File: src/rtl/mem_port_arbiter.sv
// Shares one fixed-latency memory between the core port (C) and the debug/loader port (D).
// Round-robin or fixed-priority grant; every access ends with a one-cycle ready pulse to its owner.
module mem_port_arbiter #(
  parameter int ADDR_W      = 32,
  parameter int DATA_W      = 32,
  parameter int MEM_LATENCY = 1,
  parameter int FIXED_PRIO  = 0
) (
  input  logic              clk,
  input  logic              reset,
  input  logic              c_req,
  input  logic              c_we,
  input  logic [ADDR_W-1:0] c_addr,
  input  logic [DATA_W-1:0] c_wdata,
  output logic              c_ready,
  input  logic              d_req,
  input  logic              d_we,
  input  logic [ADDR_W-1:0] d_addr,
  input  logic [DATA_W-1:0] d_wdata,
  output logic              d_ready,
  output logic [DATA_W-1:0] rdata,
  output logic              mem_en,
  output logic              mem_we,
  output logic [ADDR_W-1:0] mem_addr,
  output logic [DATA_W-1:0] mem_wdata,
  input  logic [DATA_W-1:0] mem_rdata,
  output logic              grant_d,
  output logic              busy
);

  if (MEM_LATENCY < 1 || MEM_LATENCY > 15) begin : g_bad_latency
    $error("mem_port_arbiter: MEM_LATENCY must be in 1..15");
  end

  localparam logic [3:0] LAT = 4'(MEM_LATENCY);

  typedef enum logic [1:0] {IDLE, ISSUE, WAIT, RESP} state_e;

  state_e              state_q, state_d;
  logic [3:0]          cnt_q, cnt_d;
  logic                last_grant_q, last_grant_d;
  logic                win_q, win_d;
  logic                we_q, we_d;
  logic [ADDR_W-1:0]   addr_q, addr_d;
  logic [DATA_W-1:0]   wdata_q, wdata_d;
  logic [DATA_W-1:0]   rdata_q, rdata_d;
  logic                pick_d;

  always_comb begin
    // NOTE: every _d gets its hold value first, so no path through the case can infer a latch.
    state_d      = state_q;
    cnt_d        = cnt_q;
    last_grant_d = last_grant_q;
    win_d        = win_q;
    we_d         = we_q;
    addr_d       = addr_q;
    wdata_d      = wdata_q;
    rdata_d      = rdata_q;
    pick_d       = 1'b0;

    case (state_q)
      IDLE: begin
        if (c_req || d_req) begin
          // D wins when alone, or on a round-robin tie when C was served last.
          pick_d       = d_req && (!c_req || (FIXED_PRIO == 0 && !last_grant_q));
          win_d        = pick_d;
          last_grant_d = pick_d;
          we_d         = pick_d ? d_we    : c_we;
          addr_d       = pick_d ? d_addr  : c_addr;
          wdata_d      = pick_d ? d_wdata : c_wdata;
          state_d      = ISSUE;
        end
      end
      ISSUE: begin
        if (we_q) begin
          state_d = RESP;
        end else begin
          cnt_d   = LAT;
          state_d = WAIT;
        end
      end
      WAIT: begin
        cnt_d = cnt_q - 4'd1;
        if (cnt_q == 4'd1) begin
          rdata_d = mem_rdata;
          state_d = RESP;
        end
      end
      RESP: begin
        state_d = IDLE;
      end
      default: begin
        state_d = IDLE;
      end
    endcase
  end

  // last_grant resets to D so that C wins the first tie.
  always_ff @(posedge clk or posedge reset) begin
    if (reset) begin
      state_q      <= IDLE;
      cnt_q        <= '0;
      last_grant_q <= 1'b1;
      win_q        <= 1'b0;
      we_q         <= 1'b0;
      addr_q       <= '0;
      wdata_q      <= '0;
      rdata_q      <= '0;
    end else begin
      state_q      <= state_d;
      cnt_q        <= cnt_d;
      last_grant_q <= last_grant_d;
      win_q        <= win_d;
      we_q         <= we_d;
      addr_q       <= addr_d;
      wdata_q      <= wdata_d;
      rdata_q      <= rdata_d;
    end
  end

  assign mem_en    = (state_q == ISSUE);
  assign mem_we    = we_q;
  assign mem_addr  = addr_q;
  assign mem_wdata = wdata_q;
  assign grant_d   = win_q;
  assign rdata     = rdata_q;
  assign busy      = (state_q != IDLE);
  assign c_ready   = (state_q == RESP) && !win_q;
  assign d_ready   = (state_q == RESP) &&  win_q;

endmodule

File: config.mk
export PLATFORM = asap7
export DESIGN_NAME = mem_port_arbiter
export DESIGN_NICKNAME = d
export VERILOG_FILES = /design/src/rtl/mem_port_arbiter.sv
export SDC_FILE = /design/constraint.sdc
export NUM_CORES = 1
export LEC_CHECK = 0
export ABC_AREA = 0
export BUFFER_PORTS_ARGS = -buffer_cell BUFx2_ASAP7_75t_R
export CORE_MARGIN = 0.5
export CORE_UTILIZATION = 45
export CORNER = BC
export CTS_CLUSTER_DIAMETER = 10
export DETAILED_ROUTE_END_ITERATION = 12
export PLACE_DENSITY = 0.79
export SYNTH_ARGS = -nofsm -noshare
export SYNTH_HDL_FRONTEND = slang
export SYNTH_SLANG_ARGS = --single-unit
File: constraint.sdc
# times in ps, capacitances in fF
create_clock -name clk -period 270 [get_ports clk]
set_clock_uncertainty 15 [all_clocks]
set_input_delay 13.5 -clock clk [delete_from_list [all_inputs] [get_ports clk]]
set_output_delay 13.5 -clock clk [all_outputs]
set_load 0.5 [all_outputs]
==> results of run 1 <==
-- registers in the layout, indices dropped and copies added (netlist names) --
signal        flops
mem_we            1
grant_d           1
mem_addr         32
rdata            32
cnt_q             4
state_q           2
last_grant_q      1
mem_wdata        32
-- what timing repair did --
item                                    in CTS  in global routing
endpoints found under the setup margin       0                  2
setup buffers                                0                  4
hold endpoints to repair                   118                 98
hold buffers                               202                244
-- worst max-delay path: cells and delay by family, from the launching register on --
kind	cells	cell delay [ps]
AO/OA/AOI/OAI	2	20
buffers and inverters	3	66
AND/OR/NAND/NOR	2	55
flip-flops	1	65
-- kinds of logic after synthesis --
group | count (synthesis) | share of synthesized area (%)
xor+xnor | 1 | 0.197
flops | 105 | 49.0
buf+inv | 149 | 11.3
simple gates | 116 | 12.7
compound gates | 175 | 26.8
other cells | 1 | 0.0538
-- synthesized netlist by cell type --
cell type	n	area [sq um]
NAND2x1	67	5.86
OAI21x1	5	0.583
AO32x1	2	0.233
BUFx3	6	0.525
NOR2x1	4	0.350
OR4x2	1	0.117
BUFx6f	7	1.02
NOR2x2	1	0.146
AOI22x1	65	9.48
INVx3	1	0.0729
OA211x2	1	0.117
DFFASRHQNx1	105	39.8
AOI21x1	66	7.70
XOR2x2	1	0.160
OR3x1	34	2.97
OA21x2	35	3.57
BUFx12f	3	0.787
AND2x2	2	0.175
AND3x1	3	0.262
OR4x1	2	0.204
AO21x1	1	0.0875
TIEHIx1	1	0.0437
BUFx2	18	1.31
NAND2x2	1	0.146
INVx1	107	4.68
OR2x2	1	0.0875
BUFx4f	7	0.816
-- power by group through the flow --
stage	sequential (mW)	clock [mW]	combinational, mW
after floorplan	1.26	0	1.21
after global placement	1.29	0	1.57
after detailed placement	1.29	0	1.59
after CTS	1.28	0.360	1.88
after global routing	1.30	0.376	2.28
final	1.29	0.361	2.21
-- layout make-up --
class / instances / area, sq um / share of cell area [%]
tie: 105 / 4.59 / 3.27
clock buffer: 13 / 1.68 / 1.19
sequential: 105 / 39.8 / 28.3
timing repair buffer: 734 / 54.3 / 38.7
multi-input combinational: 292 / 32.3 / 23.0
clock inverter: 3 / 0.248 / 0.176
inverter: 108 / 4.77 / 3.39
tap: 98 / 2.86 / 2.03
-- per-layer routing --
| metal | wire, microns | part of all wire, % |
|---|---|---|
| M5 | 113 | 4.1 |
| M4 | 380 | 14 |
| M7 | 0 | 0 |
| M2 | 789 | 29 |
| M6 | 0 | 0 |
| M3 | 1480 | 54 |
-- path summary, 6_finish.rpt --
check	slack, ps	end	cells past startpoint	from
worst max-delay path	13	mem_addr[25]	7	state_q[0]
worst min register to register	29	mem_wdata[23]	1	mem_wdata[23]
min in group asynchronous	8	grant_d	6	reset
max in group asynchronous	196	mem_wdata[29]	6	reset
worst max register to register	13	mem_addr[25]	7	state_q[0]
worst min-delay path	-34	mem_wdata[23]	3	c_wdata[23]
-- per-stage QoR --
step           worst slack [ps]  power [mW]  hold slack, ps  utilization (%)  cells
2_1_floorplan              81.5        2.47            3.13                -    651
3_3_place_gp               43.4        2.87            13.9             59.7    992
3_5_place_dp               41.5        2.88            14.2             59.7    992
4_1_cts                    16.0        3.52           -38.9             69.1   1210
5_1_grt                    13.5        3.96           -36.0             79.3   1458
6_report                   13.1        3.86           -33.7             79.3   1458
==> summary.md, run 1 <==
| Metric | Value |
|---|---|
| Result of the run | `finished with violations` |
| Failing checks | `hold timing` |
| Internal | `2.41 mW` |
| Post-Syn Area | `81.3 sq um` |
| Leakage Power | `roughly 71 nW` |
| Post-detailed-route wirelength per cell | `1.90 microns` |
| DRT Pass-1 Iters | `4` |
| Setup tns final | `0 ps` |
| Worst EP required | `292 ps` |
| Largest net degree at the start of global routing | `51` |
| M2 Track Usage GR | `25.8%` |
| Fin nets | `1,521` |
| Register area share after synthesis | `49.0%` |
| P_sw | `around 1.5 mW` |
| Power per Cell Area | `27,500 nW/um^2` |
| Slew headroom | `59.7%` |
| Setup-failing EPs final | `0` |
| Final Instance Area | `141 sq um` |
| DRT Wirelength | `approximately 2.8 mm` |
| Crit-path cells | `NAND2x2, OR2x4, BUFx6f, AOI21x1, BUFx2, AOI22x1, BUFx2` |
| Vias in the first global route | `~7,400` |
| Die X | `14.4 microns` |
| Commonest cells after routing, fill and taps aside | `BUFx2 (713), INVx1 (106), DFFASRHQNx1 (105), TIEHIx1 (105), NAND2x1 (67)` |
| M4 usage in global routing | `under 10%` |
| Sink Count | `105` |
| I/O Pins | `roughly 270` |
| Leading cell type in the layout, fill and taps excluded | `BUFx2` |
| GR peak layer | `M2` |
| Max Fclk | `between 3000 and 4000 MHz` |
| Max VDD drop | `7.34 mV` |
| Crit path DAT | `around 280 ps` |
| Post-DRT Antenna Nets | `0` |
| CP Capture Type | `flip-flop` |
| CTS buffer count | `9` |
| Clock share of power | `9.3%` |
| Die height | `about 14 microns` |
| Final min period | `257 ps` |
| Mean post-synth cell area | `0.149 sq um` |
| First-pass GRT wire length | `3.35 mm` |
| H-tree depth | `3` |
| Post-synthesis register bit count | `105` |
| Hold Worst Slack | `-33.7 ps` |
| Vias | `9,029` |
| Core Area | `~180 sq um` |
| Distinct cells, synth | `27` |
| Port Buf Inserts | `267` |
| Max Slew Vio Count | `0` |
| ANT cells | `0` |
| Clock Path Buffers | `2` |
| Share of layout cells above drive strength 1 | `58.5%` |
| GRT overflow | `0` |
| CP max FO | `28` |
| M3 Use GR | `25.5%` |
| Initial Utilization | `45.9%` |
| Area after detailed placement | `106 sq um` |
| Syn-to-layout area delta | `72.9%` |
| Synth Instances | `547` |
| GP Congestion | `0.566` |
| CTS root buffer | `BUFx4` |
| Fillers | `684` |
| Critical path class | `flip-flop to flip-flop` |
| CTS clk-pin slew, worst paths | `22 ps` |
| CP startpoint kind | `flip-flop` |
| Combinational power share | `a little under three fifths` |
| Period utilization | `a little over nine tenths` |
| Seq pwr share | `33.5%` |
| Synth warn | `1` |
| RSZ-0062 raised after global routing | `false` |
| Routed vias/inst | `6.19` |
| Worst Hold Class | `primary input to flip-flop` |
| Post-CTS Resized | `0` |
| DP HPWL | `1.33 mm` |
| Switching Fraction | `between 30% and 40%` |
| Cell Rows | `just under 50` |
| Worst slew pin tran | `~130 ps` |
| Most frequent CP cell | `BUFx2` |
| Total die area | `209 sq um` |
| Max-Cap Viols | `0` |
| Number of remaining DRC errors | `0` |
| Final Hold Vio Count | `37` |
| Slowest CP cell | `DFFASRHQNx1` |
| CTS tree | `built` |
| DR iter-0 viols | `256` |
| All-layer global routing usage | `12.4%` |
| CP max stage delay | `between 60 and 70 ps` |
| Clk Latency, worst-skew pair | `between 40 and 50 ps` |
Note: power is estimated with default switching activity, not from simulation.
==> inputs of run 2 (changes only) <==
BUFFER_PORTS_ARGS = -buffer_cell BUFx4_ASAP7_75t_R   (was -buffer_cell BUFx2_ASAP7_75t_R)
==> run 2 against run 1 <==
Net effect: the run still ends with hold timing unresolved; sequential share of layout area decreased by 1.5 points; combinational power increased by 9%; setup slack improved by 2.3 ps; highest routed layer unchanged.
==> summary.md, run 2 (synthesized netlist as in run 1, its figures left out) <==
| Metric | Value |
|---|---|
| Post-place setup slack | `46.7 ps (+5.17 ps)` |
| Final worst setup slack | `15.4 ps (+2.35 ps)` |
| CTS tree | `built` |
| Initial Utilization | `45.9% (unchanged)` |
| Most frequent CP cell | `BUFx2` |
| Max Slew Vio Count | `0 (unchanged)` |
| Core Area | `177 sq um (unchanged)` |
| Final Hold Vio Count | `6 (-84%)` |
| First-pass GRT wire length | `3.44 mm (+2.6%)` |
| Sink Count | `105 (unchanged)` |
| Crit path DAT | `277 ps (-2 ps)` |
| Post-detailed-route wirelength per cell | `1.94 microns (+2.5%)` |
| Port Buf Inserts | `267 (unchanged)` |
| Worst slew pin tran | `160 ps (+31.0 ps)` |
| DR iter-0 viols | `171 (-33%)` |
| Die height | `14.4 microns (unchanged)` |
| Final min period | `255 ps (-2.35 ps)` |
| Slew headroom | `50.1% (-9.7 points)` |
| CP delay by family, top | `buffers and inverters` |
| Syn-to-layout area delta | `82.5%` |
| WHS Path Cells | `4 (+1)` |
| Worst Hold Class | `primary input to flip-flop` |
| Vias | `9,108 (+0.87%)` |
| Total die area | `209 sq um (unchanged)` |
| Hold Worst Slack | `-18.7 ps (+15.0 ps)` |
| Crit-path cells | `NAND2x2, OR2x4, BUFx3, AOI21x1, BUFx2, AOI22x1, BUFx2` |
| Fin nets | `1,522 (+0.066%)` |
| CTS buffer count | `9 (unchanged)` |
| DRT Wirelength | `2.83 mm (+2.5%)` |
| Clk Latency, worst-skew pair | `50 ps (about the same)` |
| GP Congestion | `0.577 (+2.0%)` |
| Largest net degree at the start of global routing | `66 (+29%)` |
| Cell Rows | `49 (unchanged)` |
| FF-to-FF End | `mem_wdata[18]` |
| Flop2flop setup slack | `15 ps (+2 ps)` |
| CP startpoint kind | `flip-flop` |
| Die X | `14.4 microns (unchanged)` |
| Hold_sp | `c_addr[4]` |
| ANT cells | `0 (unchanged)` |
| Critical path class | `flip-flop to flip-flop` |
| Slowest CP cell | `DFFASRHQNx1` |
| DP HPWL | `1.43 mm (+7.6%)` |
| Max-Cap Viols | `0 (unchanged)` |
| Final core utilization | `83.7% (+4.4 points)` |
| Setup-failing EPs final | `0 (unchanged)` |
| CTS clk-pin slew, worst paths | `22 ps (about the same)` |
| Period utilization | `94.3% (-0.87 points)` |
| Worst EP required | `292 ps (about the same)` |
| CP Buf/Inv Count | `3 (unchanged)` |
| Routed vias/inst | `6.25 (+0.87%)` |
| Worst Hold Path EP | `mem_addr[4]` |
| Leakage Power | `78.7 nW (+10%)` |
| R2R Path Start | `state_q[1]` |
| Failing checks | `hold timing` |
| Setup tns final | `0 ps (unchanged)` |
| CTS root buffer | `BUFx4` |
| Post-CTS setup buffers | `0 (unchanged)` |
| All-layer global routing usage | `12.6% (+0.27 points)` |
| Max Fclk | `3930 MHz (+0.92%)` |
| CP Capture Type | `flip-flop` |
| DRT Pass-1 Iters | `4 (unchanged)` |
| Result of the run | `finished with violations` |
| Vias in the first global route | `7,373 (+0.22%)` |
| GRT overflow | `0 (unchanged)` |
| Share of layout cells above drive strength 1 | `58.5% (unchanged)` |
| RSZ-0062 raised after global routing | `false` |
| CP max FO | `26 (-7.1%)` |
| Post-DRT Antenna Nets | `0 (unchanged)` |
| Power per Cell Area | `27,300 nW/um^2 (-0.45%)` |
| H-tree depth | `3 (unchanged)` |
| Leading cell type in the layout, fill and taps excluded | `BUFx2` |
| R2r worst-path depth | `7 (unchanged)` |
| CP max stage delay | `68 ps (+3 ps)` |
| Number of remaining DRC errors | `0 (unchanged)` |
| I/O Pins | `268 (unchanged)` |
| Max VDD drop | `8.36 mV (+14%)` |
| Clock Path Buffers | `2 (unchanged)` |
| Commonest cells after routing, fill and taps aside | `BUFx2 (448), BUFx4 (276), INVx1 (106), DFFASRHQNx1 (105), TIEHIx1 (105)` |
run 2: changes by cell type in the layout (fill, tap and decap cells not counted):
cell / change
BUFx8: +2
INVx5: -1
BUFx12: -1
INVx4: +1
BUFx3: -1
BUFx2: -265
BUFx4: +267
INVx3: -2
run 2: worst register-to-register path, delay by kind of cell (launching register included):
kind | cells | stage delay (ps)
buffers and inverters | 3 | 75
DFF | 1 | 68
and+or+nand+nor | 2 | 63
AOI/OAI and AO/OA | 2 | 21
run 2: what timing repair did:
item / in CTS / in global routing
hold buffers: 204 / 244
endpoints found under the hold margin: 132 / 132
gates resized for setup: 0 / 0
run 2: worst max path at each step:
stage | start | end | cells after the start
floorplan | state_q[0] | rdata[0] | 6
global placement | state_q[1] | mem_wdata[6] | 5
detailed placement | state_q[0] | mem_wdata[3] | 5
CTS | state_q[1] | mem_wdata[27] | 7
global route | state_q[1] | mem_addr[6] | 7
finish | state_q[1] | mem_wdata[18] | 7
run 2: per-layer routing:
metal / up-vias / track usage [%] / routed length [microns]
M7: - / 0 / 0
M6: 0 / 0 / 0
M5: 0 / 4.07 / 132
M4: 165 / 6.16 / 394
M3: 853 / 25.5 / 1490
M2: 4796 / 26.6 / 819
M1: 3294 / - / -
run 2: through the flow:
stage,total power [mW],cell area (sq um),cells
finish,4.05,148,1458
global route,4.17,148,1458
CTS,3.81,131,1214
detailed placement,3.12,114,995
global placement,3.10,114,995
floorplan,2.47,85.9,651
run 2: cell type report:
class / count / area (sq um)
tie: 105 / 4.59
timing repair buffer: 735 / 62.2
clock buffer: 14 / 1.79
fill: 641 / 28.8
clock inverter: 1 / 0.0875
sequential: 105 / 39.8
inverter: 108 / 4.77
tap: 98 / 2.86
multi-input combinational: 292 / 32.3
run 2: power breakdown:
part	internal [mW]	switching [mW]
combinational	1.39	1.01
sequential	1.06	0.233
clock	0.166	0.193
total	2.62	1.43
